Note: the PDK is modified. The flow below ran on IHP SG13G2 with a modified .lib file, in which the cells' delays, pin capacitances and power were randomly rescaled. The results are therefore not those of the original IHP SG13G2. The other PDK files (.lef, .gds, wire RC) are unchanged.

File: config.mk
export PLATFORM = ihp-sg13g2
export DESIGN_NAME = drac_adc_capture
export DESIGN_NICKNAME = d
export VERILOG_FILES = /design/src/rtl/drac_adc_pkg.sv /design/src/rtl/drac_adc_sck_gen.sv /design/src/rtl/drac_adc_capture.sv
export SDC_FILE = /design/constraint.sdc
export NUM_CORES = 1
export LEC_CHECK = 0
export BUFFER_PORTS_ARGS = -buffer_cell sg13g2_buf_2
export CAP_MARGIN = 25
export CORE_AREA = 18 18 330 333
export CTS_CLUSTER_DIAMETER = 100
export DETAILED_ROUTE_END_ITERATION = 10
export DIE_AREA = 0 0 348 351
export GPL_ROUTABILITY_DRIVEN = 0
export LIB_FILES = /design/modified/sg13g2_stdcell_typ_1p20V_25C.lib
export PLACE_DENSITY = 0.57
export SLEW_MARGIN = 20
export SYNTH_ARGS = -nofsm -noshare
export SYNTH_HDL_FRONTEND = slang
export SYNTH_HIERARCHICAL = 1
export SYNTH_SLANG_ARGS = --single-unit
File: constraint.sdc
create_clock -name sysclk -period 1.9 [get_ports sysclk]
set_input_delay 0.19 -clock sysclk [delete_from_list [all_inputs] [get_ports sysclk]]
set_output_delay 0.19 -clock sysclk [all_outputs]
set_load 0.1 [all_outputs]
File: src/rtl/drac_adc_pkg.sv
// drac_adc_pkg
// Shared definitions for the DRAC motor-current ADC capture front end.
//   - adc_state_e    : capture sequencer state encoding
//   - *_DEF          : default timing constants at 49.152 MHz sysclk
//   - bit_cnt_width  : width of a counter that must hold 0..DATA_WIDTH
package drac_adc_pkg;

  typedef enum logic [2:0] {
    IDLE  = 3'd0,
    CONV  = 3'd1,
    QUIET = 3'd2,
    SHIFT = 3'd3,
    DONE  = 3'd4
  } adc_state_e;

  localparam int NUM_CH_DEF       = 10;
  localparam int DATA_WIDTH_DEF   = 16;
  localparam int CONV_CYCLES_DEF  = 40;
  localparam int QUIET_CYCLES_DEF = 2;
  localparam int SCK_HALF_DEF     = 2;

  // The bit counter counts SCK rising edges up to and including DATA_WIDTH.
  function automatic int bit_cnt_width(input int data_width);
    return $clog2(data_width + 1);
  endfunction

endpackage

File: src/rtl/drac_adc_sck_gen.sv
// drac_adc_sck_gen
// ADC serial clock divider. While enabled it produces SCK_HALF sysclk cycles
// low followed by SCK_HALF cycles high, repeating. Disabling or reset returns
// it to the start of a low phase with sck low.
// Ports:
//   sysclk          in   system clock
//   reset           in   synchronous active-high reset
//   en_i            in   run the divider (high only while shifting)
//   sck_o           out  registered SCK level, idle low
//   rise_strobe_o   out  high on the sysclk cycle before SCK rises
//   sample_strobe_o out  high on the last sysclk cycle of each SCK high phase
module drac_adc_sck_gen #(
  parameter int SCK_HALF = 2
) (
  input  logic sysclk,
  input  logic reset,
  input  logic en_i,
  output logic sck_o,
  output logic rise_strobe_o,
  output logic sample_strobe_o
);

  localparam int CNT_W = (SCK_HALF > 1) ? $clog2(SCK_HALF) : 1;
  localparam logic [CNT_W-1:0] HALF_LAST = CNT_W'(SCK_HALF - 1);

  logic [CNT_W-1:0] cnt_q;
  logic [CNT_W-1:0] cnt_d;
  logic             sck_q;
  logic             sck_d;
  logic             half_end_s;

  // Phase counter and SCK toggle decode.
  always_comb begin
    cnt_d      = cnt_q;
    sck_d      = sck_q;
    half_end_s = (cnt_q == HALF_LAST);
    if (!en_i) begin
      cnt_d = '0;
      sck_d = 1'b0;
    end else if (half_end_s) begin
      cnt_d = '0;
      sck_d = ~sck_q;
    end else begin
      cnt_d = cnt_q + CNT_W'(1);
      sck_d = sck_q;
    end
  end

  // Divider state registers.
  always_ff @(posedge sysclk) begin
    if (reset) begin
      cnt_q <= '0;
      sck_q <= 1'b0;
    end else begin
      cnt_q <= cnt_d;
      sck_q <= sck_d;
    end
  end

  // Strobes decode the current phase so the consumer acts on the same edge
  // at which SCK changes level.
  assign sck_o           = sck_q;
  assign rise_strobe_o   = en_i & half_end_s & ~sck_q;
  assign sample_strobe_o = en_i & half_end_s & sck_q;

endmodule

File: src/rtl/drac_adc_capture.sv
// drac_adc_capture
// Serial ADC front end for the DRAC motor-current sample path. On an accepted
// start it holds CNV high for CONV_CYCLES, waits QUIET_CYCLES, then clocks
// DATA_WIDTH bits (MSB first) out of every ADC in parallel and presents the
// word-parallel result with a one-cycle valid strobe.
// Ports:
//   sysclk       in   system clock (49.152 MHz)
//   reset        in   synchronous active-high reset
//   start        in   sample request pulse
//   adc_cnv      out  ADC convert strobe
//   adc_sck      out  ADC serial clock level, idle low
//   adc_sdo      in   one serial data lane per channel
//   sample_data  out  channel k at [k*DATA_WIDTH +: DATA_WIDTH], raw code
//   sample_valid out  one-cycle strobe when sample_data updates
//   busy         out  high from start acceptance through the valid cycle
//   overrun_cnt  out  starts ignored while busy, saturating at 255
module drac_adc_capture
  import drac_adc_pkg::*;
#(
  parameter int NUM_CH       = NUM_CH_DEF,
  parameter int DATA_WIDTH   = DATA_WIDTH_DEF,
  parameter int CONV_CYCLES  = CONV_CYCLES_DEF,
  parameter int QUIET_CYCLES = QUIET_CYCLES_DEF,
  parameter int SCK_HALF     = SCK_HALF_DEF
) (
  input  logic                         sysclk,
  input  logic                         reset,
  input  logic                         start,
  output logic                         adc_cnv,
  output logic                         adc_sck,
  input  logic [NUM_CH-1:0]            adc_sdo,
  output logic [NUM_CH*DATA_WIDTH-1:0] sample_data,
  output logic                         sample_valid,
  output logic                         busy,
  output logic [7:0]                   overrun_cnt
);

  localparam int BIT_W   = bit_cnt_width(DATA_WIDTH);
  localparam int CYC_MAX = (CONV_CYCLES > QUIET_CYCLES) ? CONV_CYCLES : QUIET_CYCLES;
  localparam int CYC_W   = $clog2(CYC_MAX + 1);

  localparam logic [CYC_W-1:0] CONV_LAST  = CYC_W'(CONV_CYCLES - 1);
  localparam logic [CYC_W-1:0] QUIET_LAST = CYC_W'((QUIET_CYCLES > 0) ? (QUIET_CYCLES - 1) : 0);
  localparam logic [BIT_W-1:0] BIT_LAST   = BIT_W'(DATA_WIDTH);

  adc_state_e state_q;
  adc_state_e state_d;

  logic [CYC_W-1:0] cyc_cnt_q;
  logic [CYC_W-1:0] cyc_cnt_d;
  logic [BIT_W-1:0] bit_cnt_q;
  logic [BIT_W-1:0] bit_cnt_d;

  logic [NUM_CH-1:0][DATA_WIDTH-1:0] shift_q;
  logic [NUM_CH-1:0][DATA_WIDTH-1:0] shift_d;
  logic [NUM_CH-1:0][DATA_WIDTH-1:0] sample_q;
  logic [NUM_CH-1:0][DATA_WIDTH-1:0] sample_d;

  logic       cnv_q;
  logic       cnv_d;
  logic       busy_q;
  logic       busy_d;
  logic       valid_q;
  logic       valid_d;
  logic [7:0] ovr_q;
  logic [7:0] ovr_d;

  logic sck_en_s;
  logic sck_s;
  logic rise_strobe_s;
  logic sample_strobe_s;
  logic ignore_s;

  assign sck_en_s = (state_q == SHIFT);

  drac_adc_sck_gen #(
    .SCK_HALF (SCK_HALF)
  ) u_sck_gen (
    .sysclk          (sysclk),
    .reset           (reset),
    .en_i            (sck_en_s),
    .sck_o           (sck_s),
    .rise_strobe_o   (rise_strobe_s),
    .sample_strobe_o (sample_strobe_s)
  );

  // Sequencer next state, capture datapath and overrun counter.
  always_comb begin
    state_d   = state_q;
    cyc_cnt_d = cyc_cnt_q;
    bit_cnt_d = bit_cnt_q;
    shift_d   = shift_q;
    sample_d  = sample_q;
    ovr_d     = ovr_q;
    ignore_s  = start & (state_q != IDLE);

    case (state_q)
      IDLE: begin
        if (start) begin
          state_d   = CONV;
          cyc_cnt_d = '0;
          bit_cnt_d = '0;
          shift_d   = '0;
        end else begin
          state_d = IDLE;
        end
      end

      CONV: begin
        if (cyc_cnt_q == CONV_LAST) begin
          cyc_cnt_d = '0;
          state_d   = (QUIET_CYCLES == 0) ? SHIFT : QUIET;
        end else begin
          cyc_cnt_d = cyc_cnt_q + CYC_W'(1);
        end
      end

      QUIET: begin
        if (cyc_cnt_q == QUIET_LAST) begin
          cyc_cnt_d = '0;
          state_d   = SHIFT;
        end else begin
          cyc_cnt_d = cyc_cnt_q + CYC_W'(1);
        end
      end

      SHIFT: begin
        // bit_cnt counts SCK rising edges; the capture that follows the
        // DATA_WIDTH-th rise is the final bit.
        if (rise_strobe_s) begin
          bit_cnt_d = bit_cnt_q + BIT_W'(1);
        end else begin
          bit_cnt_d = bit_cnt_q;
        end
        if (sample_strobe_s) begin
          for (int k = 0; k < NUM_CH; k++) begin
            shift_d[k] = {shift_q[k][DATA_WIDTH-2:0], adc_sdo[k]};
          end
          if (bit_cnt_q == BIT_LAST) begin
            // Publish on the same edge as the last capture so data and the
            // valid strobe appear together in DONE.
            sample_d = shift_d;
            state_d  = DONE;
          end else begin
            state_d = SHIFT;
          end
        end else begin
          state_d = SHIFT;
        end
      end

      DONE: begin
        state_d = IDLE;
      end

      default: begin
        state_d = IDLE;
      end
    endcase

    if (ignore_s) begin
      if (ovr_q != 8'hFF) begin
        ovr_d = ovr_q + 8'd1;
      end else begin
        ovr_d = ovr_q;
      end
    end else begin
      ovr_d = ovr_q;
    end

    // Outputs are registered from the next state so they align with it.
    cnv_d   = (state_d == CONV);
    busy_d  = (state_d != IDLE);
    valid_d = (state_d == DONE);
  end

  // Sequencer and datapath registers.
  always_ff @(posedge sysclk) begin
    if (reset) begin
      state_q   <= IDLE;
      cyc_cnt_q <= '0;
      bit_cnt_q <= '0;
      shift_q   <= '0;
      sample_q  <= '0;
      cnv_q     <= 1'b0;
      busy_q    <= 1'b0;
      valid_q   <= 1'b0;
      ovr_q     <= 8'd0;
    end else begin
      state_q   <= state_d;
      cyc_cnt_q <= cyc_cnt_d;
      bit_cnt_q <= bit_cnt_d;
      shift_q   <= shift_d;
      sample_q  <= sample_d;
      cnv_q     <= cnv_d;
      busy_q    <= busy_d;
      valid_q   <= valid_d;
      ovr_q     <= ovr_d;
    end
  end

  assign adc_cnv      = cnv_q;
  assign adc_sck      = sck_s;
  assign sample_data  = sample_q;
  assign sample_valid = valid_q;
  assign busy         = busy_q;
  assign overrun_cnt  = ovr_q;

endmodule

File: ihp-sg13g2_excerpts/config.mk
# From ihp-sg13g2/config.mk (excerpt)
# A value set with ?= is a default, which the design's own settings replace.
export DONT_USE_CELLS += \
sg13g2_lgcp_1 \
sg13g2_sighold \
sg13g2_slgcp_1 \
sg13g2_dfrbp_2
export MIN_ROUTING_LAYER    ?= Metal2
export MAX_ROUTING_LAYER    ?= Metal5
File: ihp-sg13g2_excerpts/tech.lef
# From ihp-sg13g2/lef/sg13g2_tech.lef (excerpt)
LAYER Metal1
  TYPE ROUTING ;
  DIRECTION HORIZONTAL ;
  PITCH 0.42 ;
  WIDTH 0.16 ;
END Metal1
LAYER Metal2
  TYPE ROUTING ;
  DIRECTION VERTICAL ;
  PITCH 0.48 ;
  WIDTH 0.20 ;
END Metal2
LAYER Metal3
  TYPE ROUTING ;
  DIRECTION HORIZONTAL ;
  PITCH 0.42 ;
  WIDTH 0.20 ;
END Metal3
LAYER Metal4
  TYPE ROUTING ;
  DIRECTION VERTICAL ;
  PITCH 0.48 ;
  WIDTH 0.20 ;
END Metal4
LAYER Metal5
  TYPE ROUTING ;
  DIRECTION HORIZONTAL ;
  PITCH 0.42 ;
  WIDTH 0.20 ;
END Metal5
# From ihp-sg13g2/lef/sg13g2_stdcell.lef (excerpt)
SITE CoreSite
  CLASS CORE ;
  SIZE 0.48 BY 3.78 ;
END CoreSite
File: ihp-sg13g2_excerpts/setRC.tcl
# From ihp-sg13g2/setRC.tcl (excerpt)
# kohm/um and pF/um, for estimates until the routed wires are extracted.
set_layer_rc -layer Metal2 -resistance 2.53519E-03 -capacitance 1.69121E-04
set_layer_rc -layer Metal3 -resistance 1.54329E-03 -capacitance 1.82832E-04
set_layer_rc -layer Metal4 -resistance 6.31424E-04 -capacitance 1.66454E-04
set_layer_rc -layer Metal5 -resistance 6.84051E-04 -capacitance 8.57431E-05
set_wire_rc -signal -resistance 2.07259E-03 -capacitance 1.73072E-04
set_wire_rc -clock -resistance 2.48603E-03 -capacitance 1.44812E-04
File: ihp-sg13g2_excerpts/modified/cells.lib
/* modified .lib (not the original values) */
/* An excerpt, not the whole library; the values are the modified ones that the flow read. It holds,
   for a selection of cell families, the type with the most instances after synthesis of the first
   run. Some cells of the worst setup path after layout of the first run are included. Delay tables
   are given for some arcs of that path, cut to the rows and columns near its slews and loads. The
   other tables are samples, cut to their first index points. Everything else is left out. */
/* /design/modified/sg13g2_stdcell_typ_1p20V_25C.lib (modified) */
library (sg13g2_stdcell_typ_1p20V_25C) {
  delay_model : table_lookup;
  capacitive_load_unit (1,pf);
  leakage_power_unit : "1pW";
  time_unit : "1ns";
  voltage_unit : "1V";
  nom_voltage : 1.2;
  power_lut_template (POWER_7x7ds1) {
    variable_1 : input_transition_time;
    variable_2 : total_output_net_capacitance;
  }
  lu_table_template (TIMING_DELAY_7x7ds1) {
    variable_1 : input_net_transition;
    variable_2 : total_output_net_capacitance;
  }
  power_lut_template (passive_POWER_7x1ds1) {
    variable_1 : input_transition_time;
  }
  cell (sg13g2_a21oi_1) {
    area : 9.072;
    cell_leakage_power : 91.5816;
    pin (Y) {
      direction : "output";
      function : "!((A1*A2)+B1)";
      max_capacitance : 0.3;
      internal_power () {
        related_pin : "B1";
        rise_power (POWER_7x7ds1) {
          index_1 ("0.0186, 0.0966, 0.174");
          index_2 ("0.001, 0.0234");
          values ( \
            "0.00200635, 0.00240666", \
            "0.00195317, 0.00218401", \
            "0.00209094, 0.00211552" \
          );
        }
      }
    }
    pin (A1) {
      direction : "input";
      capacitance : 0.00331531;
    }
    pin (A2) {
      direction : "input";
      capacitance : 0.00335444;
    }
    pin (B1) {
      direction : "input";
      capacitance : 0.00316612;
    }
  }
  cell (sg13g2_a21oi_2) {
    area : 14.5152;
    pin (Y) {
      direction : "output";
      function : "!((A1*A2)+B1)";
      max_capacitance : 0.6;
      timing () {
        related_pin : "A2";
        timing_sense : negative_unate;
        timing_type : combinational;
        cell_fall (TIMING_DELAY_7x7ds1) {
          index_1 ("0.0186, 0.0966");
          index_2 ("0.001, 0.0468");
          values ( \
            "0.0285076, 0.0965475", \
            "0.0480903, 0.122718" \
          );
        }
      }
    }
    pin (A1) {
      direction : "input";
      capacitance : 0.00639434;
    }
    pin (A2) {
      direction : "input";
      capacitance : 0.00668831;
    }
    pin (B1) {
      direction : "input";
      capacitance : 0.00620412;
    }
  }
  cell (sg13g2_and2_1) {
    area : 9.072;
    cell_leakage_power : 67.4289;
    pin (X) {
      direction : "output";
      function : "(A*B)";
      max_capacitance : 0.3;
    }
    pin (A) {
      direction : "input";
      capacitance : 0.00272054;
    }
    pin (B) {
      direction : "input";
      capacitance : 0.00271365;
    }
  }
  cell (sg13g2_and3_1) {
    area : 12.7008;
    pin (X) {
      direction : "output";
      function : "(A*B*C)";
      max_capacitance : 0.3;
      timing () {
        related_pin : "C";
        timing_sense : positive_unate;
        timing_type : combinational;
        cell_rise (TIMING_DELAY_7x7ds1) {
          index_1 ("0.0966, 0.174");
          index_2 ("0.001, 0.0234");
          values ( \
            "0.08844, 0.139367", \
            "0.102362, 0.154266" \
          );
        }
      }
    }
    pin (A) {
      direction : "input";
      capacitance : 0.00271322;
    }
    pin (B) {
      direction : "input";
      capacitance : 0.00269042;
    }
    pin (C) {
      direction : "input";
      capacitance : 0.00269905;
    }
  }
  cell (sg13g2_buf_1) {
    area : 7.2576;
    cell_leakage_power : 52.9522;
    pin (X) {
      direction : "output";
      function : "A";
      max_capacitance : 0.3;
    }
    pin (A) {
      direction : "input";
      capacitance : 0.00215022;
    }
  }
  cell (sg13g2_buf_2) {
    area : 9.072;
    pin (X) {
      direction : "output";
      function : "A";
      max_capacitance : 0.6;
      timing () {
        related_pin : "A";
        timing_sense : positive_unate;
        timing_type : combinational;
        cell_fall (TIMING_DELAY_7x7ds1) {
          index_1 ("0.174, 0.3294");
          index_2 ("0.001, 0.0468");
          values ( \
            "0.0714974, 0.109685", \
            "0.0913521, 0.132347" \
          );
        }
      }
    }
    pin (A) {
      direction : "input";
      capacitance : 0.0024883;
    }
  }
  cell (sg13g2_dfrbpq_1) {
    area : 48.9888;
    cell_leakage_power : 214.417;
    pin (Q) {
      direction : "output";
      function : "IQ";
      max_capacitance : 0.3;
      timing () {
        related_pin : "CLK";
        timing_sense : non_unate;
        timing_type : rising_edge;
        cell_fall (TIMING_DELAY_7x7ds1) {
          index_1 ("0.0186, 0.0966");
          index_2 ("0.001, 0.0234");
          values ( \
            "0.0863996, 0.117106", \
            "0.107461, 0.138238" \
          );
        }
      }
    }
    pin (CLK) {
      direction : "input";
      capacitance : 0.00299125;
      internal_power () {
        rise_power (passive_POWER_7x1ds1) {
          index_1 ("0.0186, 0.0966");
          values ( \
            "0.00972118, 0.00938124" \
          );
        }
      }
    }
    pin (D) {
      direction : "input";
      capacitance : 0.00153319;
    }
    pin (RESET_B) {
      direction : "input";
      capacitance : 0.00549359;
    }
    ff (IQ,IQN) {
      clear : "RESET_B'";
      clocked_on : "CLK";
      next_state : "D";
    }
  }
  cell (sg13g2_inv_1) {
    area : 5.4432;
    cell_leakage_power : 28.3514;
    pin (Y) {
      direction : "output";
      function : "!(A)";
      max_capacitance : 0.3;
      timing () {
        related_pin : "A";
        timing_sense : negative_unate;
        timing_type : combinational;
        cell_rise (TIMING_DELAY_7x7ds1) {
          index_1 ("0.0966, 0.174");
          index_2 ("0.001, 0.0234, 0.039");
          values ( \
            "0.0334601, 0.106998, 0.144767", \
            "0.0415458, 0.135265, 0.177439" \
          );
        }
      }
    }
    pin (A) {
      direction : "input";
      capacitance : 0.00240866;
    }
  }
  cell (sg13g2_mux2_1) {
    area : 18.144;
    cell_leakage_power : 120.706;
    pin (X) {
      direction : "output";
      function : "(!S*A0)+(S*A1)";
      max_capacitance : 0.3;
      timing () {
        related_pin : "A0";
        timing_sense : positive_unate;
        timing_type : combinational;
        cell_rise (TIMING_DELAY_7x7ds1) {
          index_1 ("0.0186, 0.0966, 0.174");
          index_2 ("0.001, 0.0234, 0.039");
          values ( \
            "0.0544337, 0.103091, 0.133675", \
            "0.0789026, 0.127789, 0.15844", \
            "0.0955535, 0.145055, 0.175805" \
          );
        }
      }
    }
    pin (A0) {
      direction : "input";
      capacitance : 0.00280836;
    }
    pin (A1) {
      direction : "input";
      capacitance : 0.00291346;
    }
    pin (S) {
      direction : "input";
      capacitance : 0.00510081;
    }
  }
  cell (sg13g2_nand2_1) {
    area : 7.2576;
    cell_leakage_power : 52.8096;
    pin (Y) {
      direction : "output";
      function : "!(A*B)";
      max_capacitance : 0.3;
      internal_power () {
        related_pin : "B";
        rise_power (POWER_7x7ds1) {
          index_1 ("0.0186, 0.0966");
          index_2 ("0.001, 0.0234");
          values ( \
            "0.0015537, 0.00167122", \
            "0.00143219, 0.00156279" \
          );
        }
      }
    }
    pin (A) {
      direction : "input";
      capacitance : 0.0026262;
    }
    pin (B) {
      direction : "input";
      capacitance : 0.00271009;
    }
  }
  cell (sg13g2_nand2_2) {
    area : 10.8864;
    pin (Y) {
      direction : "output";
      function : "!(A*B)";
      max_capacitance : 0.6;
      timing () {
        related_pin : "B";
        timing_sense : negative_unate;
        timing_type : combinational;
        cell_rise (TIMING_DELAY_7x7ds1) {
          index_1 ("0.0186, 0.0966");
          index_2 ("0.001, 0.0468");
          values ( \
            "0.0164905, 0.0605175", \
            "0.0326777, 0.0894477" \
          );
        }
      }
    }
    pin (A) {
      direction : "input";
      capacitance : 0.00508837;
    }
    pin (B) {
      direction : "input";
      capacitance : 0.00519895;
    }
  }
  cell (sg13g2_nor2_1) {
    area : 7.2576;
    cell_leakage_power : 31.5109;
    pin (Y) {
      direction : "output";
      function : "!(A+B)";
      max_capacitance : 0.3;
      timing () {
        related_pin : "A";
        timing_sense : negative_unate;
        timing_type : combinational;
        cell_rise (TIMING_DELAY_7x7ds1) {
          index_1 ("0.0186, 0.0966, 0.174");
          index_2 ("0.001, 0.0234");
          values ( \
            "0.0239103, 0.0985627", \
            "0.037398, 0.116303", \
            "0.0447268, 0.131782" \
          );
        }
      }
    }
    pin (A) {
      direction : "input";
      capacitance : 0.00364882;
    }
    pin (B) {
      direction : "input";
      capacitance : 0.00350287;
    }
  }
  cell (sg13g2_o21ai_1) {
    area : 9.072;
    cell_leakage_power : 62.0536;
    pin (Y) {
      direction : "output";
      function : "!((A1+A2)*B1)";
      max_capacitance : 0.3;
      timing () {
        related_pin : "A1";
        timing_sense : negative_unate;
        timing_type : combinational;
        cell_rise (TIMING_DELAY_7x7ds1) {
          index_1 ("0.0186, 0.0966");
          index_2 ("0.001, 0.0234, 0.039");
          values ( \
            "0.0521364, 0.174429, 0.258168", \
            "0.0743717, 0.199705, 0.283664" \
          );
        }
      }
    }
    pin (A1) {
      direction : "input";
      capacitance : 0.00323669;
    }
    pin (A2) {
      direction : "input";
      capacitance : 0.00320698;
    }
    pin (B1) {
      direction : "input";
      capacitance : 0.00308124;
    }
  }
  cell (sg13g2_or2_1) {
    area : 9.072;
    cell_leakage_power : 50.5538;
    pin (X) {
      direction : "output";
      function : "(A+B)";
      max_capacitance : 0.3;
    }
    pin (A) {
      direction : "input";
      capacitance : 0.00259219;
    }
    pin (B) {
      direction : "input";
      capacitance : 0.00241198;
    }
  }
  cell (sg13g2_or4_1) {
    area : 14.5152;
    pin (X) {
      direction : "output";
      function : "(A+B+C+D)";
      max_capacitance : 0.3;
      timing () {
        related_pin : "C";
        timing_sense : positive_unate;
        timing_type : combinational;
        cell_fall (TIMING_DELAY_7x7ds1) {
          index_1 ("0.0186, 0.0966");
          index_2 ("0.039, 0.0648, 0.108");
          values ( \
            "0.262258, 0.317364, 0.404771", \
            "0.285484, 0.340379, 0.428119" \
          );
        }
      }
    }
    pin (A) {
      direction : "input";
      capacitance : 0.00271724;
    }
    pin (B) {
      direction : "input";
      capacitance : 0.00262201;
    }
    pin (C) {
      direction : "input";
      capacitance : 0.00258761;
    }
    pin (D) {
      direction : "input";
      capacitance : 0.0025014;
    }
  }
  cell (sg13g2_tiehi) {
    area : 7.2576;
    cell_leakage_power : 36.001;
    pin (L_HI) {
      direction : "output";
      function : "1";
    }
  }
  cell (sg13g2_xor2_1) {
    area : 14.5152;
    cell_leakage_power : 86.864;
    pin (X) {
      direction : "output";
      function : "(A^B)";
      max_capacitance : 0.3;
      timing () {
        related_pin : "A";
        timing_sense : non_unate;
        timing_type : combinational;
        cell_rise (TIMING_DELAY_7x7ds1) {
          index_1 ("0.0186, 0.0966");
          index_2 ("0.001, 0.0234, 0.039");
          values ( \
            "0.0411083, 0.133467, 0.196723", \
            "0.0611377, 0.156637, 0.220099" \
          );
        }
      }
    }
    pin (A) {
      direction : "input";
      capacitance : 0.00723904;
    }
    pin (B) {
      direction : "input";
      capacitance : 0.00647087;
    }
  }
}
The following results are with the modified .lib, not the original.
* Word-level counts from Yosys, hierarchy flattened
Cells that the tools add are included.
Word-level totals: bits of input ports 13, output and inout port bits 172, register bits 337
Operators by class: multiplexer cells 16, bitwise logic cells 6, reduce and logical (&&, ||, !) cells 12, add/sub/neg operators 4, eq/ne operators 12
Operators with widths (number):
- 2-to-1 mux 159 bit | 2
- one-hot mux 159 bit (2 select lines) | 1
- 2-to-1 mux 6 bit | 3
- one-hot mux 6 bit (3 select lines) | 1
- 2-to-1 mux 3 bit | 4
- one-hot mux 3 bit (4 select lines) | 1
- 2-to-1 mux 5 bit | 2
- one-hot mux 5 bit (2 select lines) | 1
- AND reduction 3 bit | 3
- nonzero test 3 bit | 3
- adder 8 x 1 -> 8 bit (second input constant) | 1
- != test 8 bit (second input constant) | 1
- adder 6 x 1 -> 6 bit (second input constant) | 1
- equality test 3 x 1 -> 1 bit (second input constant) | 2
- equality test 3 x 2 -> 1 bit (second input constant) | 2
- equality test 6 x 1 -> 1 bit (second input constant) | 1
- equality test 6 bit (second input constant) | 1
- != test 2 bit (second input constant) | 3
- adder 5 x 1 -> 5 bit (second input constant) | 1
- equality test 5 bit (second input constant) | 1
- AND 1 bit | 4
- AND reduction 2 bit | 2
- equality test 3 bit (second input constant) | 1
- logical NOT 3 bit | 1
- other kinds (6) | 7

* Longest topological paths before layout
Gate-level depths: netlist of the first run.
word-level depth 6, gate-level depth with buffers 14

* Hierarchy
The synthesis of the first run kept the hierarchy.
Modules (own cells, without submodules):
- drac_adc_capture | seq. area each 16362.3 um2, times used 1, cells each 1573, area each 28669.2 um2
- drac_adc_sck_gen | seq. area each 98.0 um2, times used 1, cells each 10, area each 170.6 um2

* Least setup slack after synthesis of the first run
OpenSTA, ideal clock, no wires.
path type flip-flop to flip-flop, start reg state_q[2], end reg sample_q, in the netlist sample_data[0], path slack 794 ps, cell stages (with the launch flop) 14, arrival 1037 ps, cells stage by stage dfrbpq_1 -> nand3b_1 -> buf_4 -> inv_1 -> buf_4 -> buf_2 -> and3_1 -> nand2b_1 -> or4_1 -> buf_4 -> buf_16 -> buf_16 -> nand2_2 -> a21oi_2
On the way: word-level cells in the longest chain between the ends 4
RTL lines:
- start, declared | RTL line drac_adc_capture.sv:46 | adc_state_e state_q;
- start signal, assigned | RTL line drac_adc_capture.sv:190 | state_q <= state_d;
- equality test 3 x 2 -> 1 bit | RTL line drac_adc_capture.sv:74 | assign sck_en_s = (state_q == SHIFT);
- named net sck_en_s | RTL line drac_adc_capture.sv:68 | logic sck_en_s;
- AND 1 bit (2 in a row) | RTL line drac_adc_sck_gen.sv:64 | assign sample_strobe_o = en_i & half_end_s & sck_q;
- named net sample_strobe_s | RTL line drac_adc_capture.sv:71 | logic sample_strobe_s;
- AND reduction 3 bit (no source line)
- end signal, assigned | RTL line drac_adc_capture.sv:194 | sample_q <= sample_d;
- end, declared | RTL line drac_adc_capture.sv:56 | logic [NUM_CH-1:0][DATA_WIDTH-1:0] sample_q;
The timed path passes the listed nets, and every way through them passes these cells. A chain may end at the register's enable or synchronous reset.

* Final worst setup path of the first run
start reg state_q[2], end reg sample_q, in the netlist sample_data[66]
On the way: word-level cells in the longest chain between the ends 4
RTL lines (RTL line):
- equality test 3 x 2 -> 1 bit | drac_adc_capture.sv:74
- AND 1 bit (2 in a row) | drac_adc_sck_gen.sv:64
- named net sample_strobe_s | drac_adc_capture.sv:71
- AND reduction 3 bit (no source line)
The timed path passes the listed nets, and every way through them passes these cells.

* Cells and area after synthesis of the first run, for the excerpt's cell types
Instances and area:
- dfrbpq_1 | number 336, total area 16460.2 um2
- nand2_1 | number 237, total area 1720.1 um2
- a21oi_1 | number 229, total area 2077.5 um2
- o21ai_1 | number 163, total area 1478.7 um2
- a21oi_2 | number 91, total area 1320.9 um2
- nand2_2 | number 90, total area 979.8 um2
- buf_1 | number 85, total area 616.9 um2
- buf_2 | number 46, total area 417.3 um2
- nor2_1 | number 24, total area 174.2 um2
- inv_1 | number 8, total area 43.5 um2
- and2_1 | number 6, total area 54.4 um2
- or2_1 | number 5, total area 45.4 um2
- xor2_1 | number 4, total area 58.1 um2
- or4_1 | number 3, total area 43.5 um2
- and3_1 | number 3, total area 38.1 um2
- tiehi | number 2, total area 14.5 um2
- mux2_1 | number 1, total area 18.1 um2
- other types (18) | number 250, total area 3278.5 um2
- total | number 1583, total area 28839.8 um2

* Cell delays on the worst setup path of the routed design of the first run
Loads are pin plus wire capacitance. Wire resistance can move a delay away from a plain table lookup.
Launch: path type flip-flop to flip-flop, clock arrival at the launching flip-flop 0.1564 ns
Arcs:
- dfrbpq_1 | pins CLK to Q, edge in and out rise to fall, input wire delay 0.0000 ns, input slew 0.0143 ns, load capacitance 0.0173 pF, arc delay 0.1075 ns
- nand3b_1 | pins A_N to Y, edge in and out fall to fall, input wire delay 0.0001 ns, input slew 0.0342 ns, load capacitance 0.0223 pF, arc delay 0.1429 ns
- inv_1 | pins A to Y, edge in and out fall to rise, input wire delay 0.0001 ns, input slew 0.1362 ns, load capacitance 0.0251 pF, arc delay 0.1255 ns
- and3_1 | pins C to X, edge in and out rise to rise, input wire delay 0.0003 ns, input slew 0.1030 ns, load capacitance 0.0142 pF, arc delay 0.1194 ns
- nand2b_1 | pins B to Y, edge in and out rise to fall, input wire delay 0.0002 ns, input slew 0.0493 ns, load capacitance 0.0154 pF, arc delay 0.0741 ns
- or4_1 | pins C to X, edge in and out fall to fall, input wire delay 0.0001 ns, input slew 0.0675 ns, load capacitance 0.0589 pF, arc delay 0.3179 ns
- buf_2 | pins A to X, edge in and out fall to fall, input wire delay 0.0011 ns, input slew 0.1831 ns, load capacitance 0.0282 pF, arc delay 0.0949 ns
- buf_1 | pins A to X, edge in and out fall to fall, input wire delay 0.0009 ns, input slew 0.0349 ns, load capacitance 0.0414 pF, arc delay 0.0909 ns
- buf_1 | pins A to X, edge in and out fall to fall, input wire delay 0.0009 ns, input slew 0.0784 ns, load capacitance 0.0495 pF, arc delay 0.1131 ns
- nand2_2 | pins B to Y, edge in and out fall to rise, input wire delay 0.0007 ns, input slew 0.0931 ns, load capacitance 0.0092 pF, arc delay 0.0419 ns
- a21oi_2 | pins A2 to Y, edge in and out rise to fall, input wire delay 0.0001 ns, input slew 0.0300 ns, load capacitance 0.0050 pF, arc delay 0.0374 ns
At the end point: arrival 1.4266 ns, required time 1.9886 ns, path slack 0.5620 ns

The following results are with the modified .lib, not the original.
==> flow_metrics.tcl, run 1 <==
set metrics [dict create \
    synth-simple-area-share 0.181 \
    grt_pass1_vias 13500 \
    fmaxAchievable_ghz 0.747 \
    rr_worst_depth 10 \
    yosys.area.top_type_share 0.571 \
    clk_latency_ns 0.16 \
    powerDensity_mw_per_mm2 425 \
    cts_buffers 52 \
    status "complete, no violations" \
    p_leak_uw 2.47 \
    cts-root-buf "buf_16" \
    ys_types 35 \
    path_depth 10 \
    crit_arrival_ns 1.43 \
    synth_xor_area_frac 0.00252 \
    synth-compound-area-share 0.172 \
    num_antenna_cells 0 \
    p_switching_uw 2530 \
    yosys_warnings 4 \
    tap_cells 0 \
    whs_path_depth 3 \
    combPwrFrac 0.024 \
    core_sq_mm 0.0977 \
    max_stage_delay_ns 0.32 \
    max_slew_margin 0.834 \
    synthMuxAreaShare 0.000629 \
    timing.final.crit_share 0.704 \
    ir_drop_v 0.0128 \
    nNetsFinal 2243 \
    worst_slew_pin_slew_ns 0.417 \
    worst_setup_path_end_kind "register" \
    vias 12700 \
    synthCells 1583 \
    antenna_found_initial 0 \
    postCtsResizedCells 0 \
    portBuffers 184 \
    intPower_uw 12500 \
    die_w_um 348 \
    multi_input_area_sq_mm 0.0103 \
    slew_violations 0 \
    start_util 0.295 \
    crit_type "reg2reg" \
    rows 83 \
    rsz0062_at_grt "false" \
    cts_tree "built" \
    synthTopCellsByArea "dfrbpq_1 57%, a21oi_1 7.2%, nand2_1 6.0%, nand4_1 5.8%, o21ai_1 5.1%" \
    syn_area_sq_mm 0.0288 \
    clk_pin_slew_ns 0.01 \
    crit_path_top_delay_cell "or4_1" \
    cp_common_cell "buf_1" \
    worstSetupStartpointType "register" \
    synth_comb_area_leader "simple AND/OR/NAND/NOR gates" \
    cp_top_family "simple AND/OR/NAND/NOR gates" \
    clock_skew_ns 0.00519 \
    dieHeight_um 351 \
    seqPwrFrac 0.565 \
    drtAntennaViolNets 0 \
    first_iter_violations 544 \
    worst-path-buf-inv 4 \
    avgSynthCellArea_sq_um 18.2 \
    setup_viol 0 \
    hold_path_class "in2reg" \
    postCtsSetupRepairBufs 0 \
    synth_common_cells "336 x dfrbpq_1, 237 x nand2_1, 229 x a21oi_1, 163 x o21ai_1, 154 x nand4_1" \
    min_period_ns 1.34 \
    clockBufferDepth 3 \
    seqCellArea_sq_mm 0.0165 \
    synth_top_area_cell "dfrbpq_1" \
    final_hold_viol_count 0 \
    ioPinCount 185 \
    synth.most_common_cell "dfrbpq_1" \
    power.share.switching 0.169 \
    ys_ff_latch 336 \
    via_per_inst 5.68 \
    path_cells "nand3b_1 > inv_1 > and3_1 > nand2b_1 > or4_1 > buf_2 > buf_1 > buf_1 > nand2_2 > a21oi_2" \
    max-cap-violations 0 \
    dr.pass1.iters 5 \
    cp_max_fo 8 \
    power_frac_clock 0.411 \
    drv_fanout 0 \
    hpwl_mm 45.0 \
    track_usage 0.0622 \
    grt_max_degree 9 \
    wl_mm 58.7 \
    yosysSeqAreaShare 0.571 \
    ys.flop_type "dfrbpq_1" \
    fp.dieArea_sq_mm 0.122 \
    grt_pass1_wl_mm 91.1 \
    drive_gt1_frac 0.195 \
    overflow 0 \
    final.setup.tns_ns 0 \
    cts.sinks 336 \
    fill_cells 6283 \
    cp_data_required_time_ns 1.99 \
    detail_route.wl_per_cell_um 26.2 \
    area_delta_synth_final_pct 22.5 \
    hold_buffers 0 \
    h-tree-depth 3 \
    drc 0 \
    post-route-util 0.361 \
]
[power groups by stage]
stage / sequential, uW / clock [uW] / combinational (uW)
global route: 8470 / 6560 / 404
finish: 8480 / 6170 / 359
global placement: 8520 / 0 / 345
floorplan: 8530 / 0 / 264
CTS: 8470 / 6300 / 350
detailed placement: 8520 / 0 / 348
[layer usage]
metal | global-route usage | vias to the layer above | wire, um
Metal1 | - | 6788 | -
Metal2 | 0.148 | 5668 | 30000
Metal3 | 0.104 | 233 | 27500
Metal4 | 0.000454 | 7 | 1080
Metal5 | 0 | - | 53
[logic make-up (layout without fill, tap and decap cells)]
| group | Yosys count | count (layout) |
|---|---|---|
| mux | 1 | 1 |
| flops | 336 | 336 |
| compound gates | 490 | 490 |
| other cells | 2 | 336 |
| xor+xnor | 5 | 5 |
| buf+inv | 179 | 498 |
| simple gates | 570 | 570 |
[worst min-delay path, cell delays in order]
cell	delay, ns
buf_2	0.04
nand2_1	0.03
a21oi_2	0.03
[registers in the layout, indices dropped and copies added (netlist names)]
signal,flops
overrun_cnt,8
sample_data,160
bit_cnt_q,5
adc_cnv,1
shift_q,150
cyc_cnt_q,6
u_sck_gen/sck_o,1
busy,1
state_q,3
u_sck_gen/cnt_q,1
[placed cells by master, fill, tap and decap left out, types with 2 or more instances in the layout]
master	instances
buf_1	235
and2_1	6
buf_2	192
nand4_1	154
inv_1	8
or3_1	4
nor2b_1	8
nand2b_1	5
or4_1	3
and4_1	2
a21o_1	3
o21ai_1	163
nor3_1	13
a22oi_1	3
dfrbpq_1	336
a21oi_2	91
buf_4	4
a21oi_1	229
xor2_1	4
nand3b_1	2
nand2_1	237
tiehi	336
and3_1	3
nand2_2	90
or2_1	5
nor2_1	24
nand3_1	11
nor4_1	2
buf_16	57
[final cells by class]
class	count	share of cell area
Timing Repair Buffer	429	0.0984
Tie cell	336	0.0690
Inverter	9	0.00144
Multi-Input combinational cell	1066	0.291
Sequential cell	336	0.466
Clock buffer	59	0.0740
Clock inverter	1	0.000514
[per-stage QoR]
stage | cell area (sq um) | std cells | total power (uW) | hold WS, ns | setup slack [ns]
after global placement | 32700 | 2176 | 8860 | 0.156 | 0.587
after floorplan | 31300 | 1917 | 8790 | 0.145 | 0.794
after detailed placement | 32700 | 2176 | 8860 | 0.156 | 0.543
final | 35300 | 2236 | 15000 | 0.149 | 0.562
after global routing | 35300 | 2236 | 15400 | 0.0968 | 0.415
after CTS | 35300 | 2236 | 15100 | 0.0982 | 0.537
[final timing paths]
check	start	to	slack, ns
max	state_q[2]	sample_data[66]	0.56
min	adc_sdo[2]	sample_data[32]	0.15
max reg2reg	state_q[2]	sample_data[66]	0.56
min reg2reg	u_sck_gen/cnt_q	u_sck_gen/cnt_q	0.16
No activity file was read; power rests on OpenSTA's default activity.
==> inputs of run 2 (changes only) <==
==> constraint.sdc (replaced) <==
create_clock -name sysclk -period 1.32 [get_ports sysclk]
set_input_delay 0.132 -clock sysclk [delete_from_list [all_inputs] [get_ports sysclk]]
set_output_delay 0.132 -clock sysclk [all_outputs]
set_load 0.1 [all_outputs]
The following results are with the modified .lib, not the original.
==> flow_metrics.tcl, run 2 (same netlist as run 1, synthesis figures left out) <==
set metrics [dict create \
    status "complete, no violations" \
    crit_path_top_delay_cell "nor4_2" \
    slew_violations 0 \
    via_per_inst 5.68 \
    worst_slew_pin_slew_ns 0.233 \
    antenna_found_initial 0 \
    overflow 0 \
    worst-path-buf-inv 5 \
    clk_pin_slew_ns 0.01 \
    ir_drop_v 0.0260 \
    vias 12800 \
    cp_top_family "simple AND/OR/NAND/NOR gates" \
    clk_latency_ns 0.15 \
    tap_cells 0 \
    ioPinCount 185 \
    worstSetupStartpointType "register" \
    drc 0 \
    max_stage_delay_ns 0.15 \
    grt_max_degree 9 \
    core_sq_mm 0.0977 \
    max_slew_margin 0.907 \
    area_delta_synth_final_pct 23.2 \
    final.setup.tns_ns 0 \
    dr.pass1.iters 5 \
    portBuffers 184 \
    path_cells "nand3b_1 > inv_1 > and3_1 > nand2b_1 > nor4_2 > buf_8 > buf_2 > buf_1 > buf_1 > nand2_1 > a21oi_2" \
    drv_fanout 0 \
    first_iter_violations 597 \
    dieHeight_um 351 \
    wl_mm 59.4 \
    grt_pass1_wl_mm 91.9 \
    cts_buffers 52 \
    h-tree-depth 3 \
    cp_max_fo 8 \
    seqCellArea_sq_mm 0.0165 \
    worst_setup_path_end_kind "register" \
    hold_buffers 0 \
    clockBufferDepth 3 \
    detail_route.wl_per_cell_um 26.4 \
    hold_path_class "in2reg" \
    num_antenna_cells 0 \
    grt_pass1_vias 13500 \
    clock_skew_ns 0.00475 \
    cts_tree "built" \
    finalPower_uw 21600 \
    final_hold_viol_count 0 \
    cp_data_required_time_ns 1.41 \
    p_leak_uw 2.47 \
    multi_input_area_sq_mm 0.0103 \
    track_usage 0.0631 \
    nNetsFinal 2255 \
    max-cap-violations 0 \
    cts.sinks 336 \
    crit_type "reg2reg" \
    fp.dieArea_sq_mm 0.122 \
    drtAntennaViolNets 0 \
    final_cell_mix "336 x dfrbpq_1, 336 x tiehi, 237 x nand2_1" \
    postCtsResizedCells 0 \
    cts-root-buf "buf_16" \
    largest_reg_flops 160 \
    cp_common_cell "buf_1" \
    drive_gt1_frac 0.205 \
    min_period_ns 1.13 \
    rows 83 \
    start_util 0.295 \
    powerDensity_mw_per_mm2 607 \
    die_w_um 348 \
    fmaxAchievable_ghz 0.884 \
    postCtsSetupRepairBufs 0 \
    timing.final.crit_share 0.857 \
    crit_arrival_ns 1.22 \
    fill_cells 6240 \
    hpwl_mm 46.2 \
    rsz0062_at_grt "false" \
    setup_viol 0 \
]
-- run 2: changes by cell type in the layout (fill, tap and decap cells not counted), sizes merged --
cell  before  now
inv       10   11
buf      488  500
-- run 2: routing by layer --
layer,vias to the layer above,wire length (um),GRT usage
Metal5,-,0,0
Metal2,5735,30300,0.149
Metal4,0,970,0
Metal3,202,28100,0.107
Metal1,6830,-,-
-- run 2: area by class of cell --
| class | instances | area share |
|---|---|---|
| clock buffers | 59 | 0.0736 |
| clock inverters | 2 | 0.000511 |
| inverters | 9 | 0.00143 |
| multi-input cells | 1066 | 0.289 |
| flip-flops and latches | 336 | 0.463 |
| tie cells | 336 | 0.0686 |
| repair buffers | 441 | 0.104 |
-- run 2: per-stage QoR --
stage / worst slack, ns / instance area [sq um] / util / hold WS (ns) / std cells
final: 0.189 / 35500 / 0.364 / 0.0926 / 2249
after global routing: 0.0607 / 35500 / 0.364 / 0.0366 / 2249
after CTS: 0.167 / 35500 / 0.364 / 0.0395 / 2249
after detailed placement: 0.168 / 32900 / 0.337 / 0.158 / 2188
after global placement: 0.204 / 32900 / 0.337 / 0.155 / 2188
after floorplan: 0.214 / 31300 / - / 0.145 / 1917
-- run 2: final timing paths --
path / start / end / slack (ns) / cells past startpoint
min: adc_sdo[3] / sample_data[48] / 0.09 / 3
max reg2reg: state_q[1] / sample_data[85] / 0.19 / 11
max: state_q[1] / sample_data[85] / 0.19 / 11
min reg2reg: u_sck_gen/cnt_q / u_sck_gen/cnt_q / 0.16 / 1
-- run 2: report_power, final --
part	switching [uW]	internal, uW
combinational	434	89.0
sequential	7.11	12200
clock	3180	5670
-- run 2: tightest hold or removal path, cell delays in order --
cell and delay, ns:
buf_2 0.04, nand2_1 0.03, a21oi_2 0.03
==> inputs of run 3 (changes only) <==
--- a/config.mk
+++ b/config.mk
@@ -7,14 +7,14 @@
 export LEC_CHECK = 0
 export BUFFER_PORTS_ARGS = -buffer_cell sg13g2_buf_2
 export CAP_MARGIN = 25
-export CORE_AREA = 18 18 330 333
+export CORE_AREA = 22 22 334 337
 export CTS_CLUSTER_DIAMETER = 100
 export DETAILED_ROUTE_END_ITERATION = 10
-export DIE_AREA = 0 0 348 351
+export DIE_AREA = 0 0 356 359
 export GPL_ROUTABILITY_DRIVEN = 0
 export LIB_FILES = /design/modified/sg13g2_stdcell_typ_1p20V_25C.lib
 export PLACE_DENSITY = 0.57
-export SLEW_MARGIN = 20
+export RECOVER_POWER = 50
 export SYNTH_ARGS = -nofsm -noshare
 export SYNTH_HDL_FRONTEND = slang
 export SYNTH_HIERARCHICAL = 1
The following results are with the modified .lib, not the original.
==> flow_metrics.tcl, run 3 (same netlist as run 1, synthesis figures left out) <==
set metrics [dict create \
    worstHoldStart "adc_sdo[6]" \
    fmaxAchievable_ghz 0.888 \
    crit_arrival_ns 1.21 \
    worst_setup_path_end_kind "register" \
    ioPinCount 185 \
    portBuffers 184 \
    worstSetupStartpointType "register" \
    grt_max_degree 9 \
    num_antenna_cells 0 \
    crit_type "reg2reg" \
    grt_pass1_wl_mm 91.9 \
    worstReg2RegEnd "sample_data[46]" \
    clockBufferDepth 3 \
    wl_mm 58.9 \
    postCtsSetupRepairBufs 0 \
    layout_commonest_cell "buf_1" \
    clock_skew_ns 0.00353 \
    regToRegStartpoint "state_q[1]" \
    start_util 0.295 \
    hpwl_mm 45.2 \
    r2r_setup_slack_ns 0.19 \
    whs_path_depth 3 \
    max_slew_margin 0.843 \
    timing.final.crit_share 0.853 \
    tap_cells 0 \
    cts_tree "built" \
    drv_fanout 0 \
    seqCellArea_sq_mm 0.0165 \
    track_usage 0.0605 \
    largest_reg_flops 160 \
    drtAntennaViolNets 0 \
    setup_viol 0 \
    rsz0062_at_grt "false" \
    hold_buffers 0 \
    rr_worst_depth 10 \
    h-tree-depth 3 \
    drc 0 \
    postCtsResizedCells 0 \
    cts-root-buf "buf_16" \
    holdPathEnd "sample_data[96]" \
    antenna_found_initial 0 \
    hold_ws_ns 0.0936 \
    drive_gt1_frac 0.116 \
    area_delta_synth_final_pct 21.9 \
    fill_cells 6337 \
    worst_slew_pin_slew_ns 0.393 \
    final_cell_mix "405 x buf_1, 336 x dfrbpq_1, 336 x tiehi" \
    status "complete, no violations" \
    ir_drop_v 0.00988 \
    fp.dieArea_sq_mm 0.128 \
    multi_input_area_sq_mm 0.0102 \
    hold_path_class "in2reg" \
    grt_pass1_vias 13600 \
    dieHeight_um 359 \
    vias 12700 \
    min_period_ns 1.13 \
    clk_pin_slew_ns 0.01 \
    clk_latency_ns 0.16 \
    overflow 0 \
    cp_data_required_time_ns 1.41 \
    cts_buffers 53 \
    max-cap-violations 0 \
    nNetsFinal 2256 \
    dr.pass1.iters 4 \
    first_iter_violations 544 \
    via_per_inst 5.66 \
    final_hold_viol_count 0 \
    die_w_um 356 \
    final.setup.tns_ns 0 \
    detail_route.wl_per_cell_um 26.2 \
    core_sq_mm 0.0977 \
    cts.sinks 336 \
    p_leak_uw 2.46 \
    powerDensity_mw_per_mm2 618 \
    rows 83 \
    cp_max_fo 8 \
    slew_violations 0 \
]
[run 3: final cells by class]
cell class,instances,area share
Clock inverter,5,0.00114
Sequential cell,336,0.468
Timing Repair Buffer,441,0.0953
Clock buffer,58,0.0748
Tie cell,336,0.0694
Inverter,9,0.00145
Multi-Input combinational cell,1066,0.290
[run 3: worst max path at each step]
| stage | start | endpoint | slack, ns | depth (start not counted) |
|---|---|---|---|---|
| after detailed placement | start | shift_q[107] | 0.20 | 8 |
| final | state_q[1] | sample_data[46] | 0.19 | 10 |
| after floorplan | state_q[2] | sample_data[0] | 0.21 | 13 |
| after global routing | state_q[1] | sample_data[16] | 0.07 | 10 |
| after global placement | start | shift_q[42] | 0.19 | 8 |
| after CTS | state_q[1] | shift_q[78] | 0.19 | 7 |
[run 3: metal layers]
layer,GRT usage,wire length (um)
Metal5,0,0
Metal4,0,700
Metal3,0.109,29600
Metal2,0.136,28600
[run 3: through the flow]
step	util	instances	cell area (sq um)	worst slack, ns	total power [uW]
after detailed placement	0.337	2188	32900	0.205	12800
after global placement	0.337	2188	32900	0.192	12800
after global routing	0.360	2251	35200	0.0686	22300
after floorplan	-	1917	31300	0.214	12700
final	0.360	2251	35200	0.194	21700
after CTS	0.364	2251	35600	0.190	21900
[run 3: critical path, stage by stage (launching register included)]
cell and delay [ns]:
dfrbpq_1 0.13, nand3b_1 0.07, inv_1 0.04, and3_1 0.10
nand2b_1 0.06, or4_1 0.23, buf_1 0.12, buf_1 0.10
buf_1 0.11, nand2_1 0.05, a21oi_2 0.04
[run 3: report_power, final]
part / internal (uW) / switching [uW]
clock: 5730 / 3250
combinational: 96.7 / 439
sequential: 12200 / 8.19
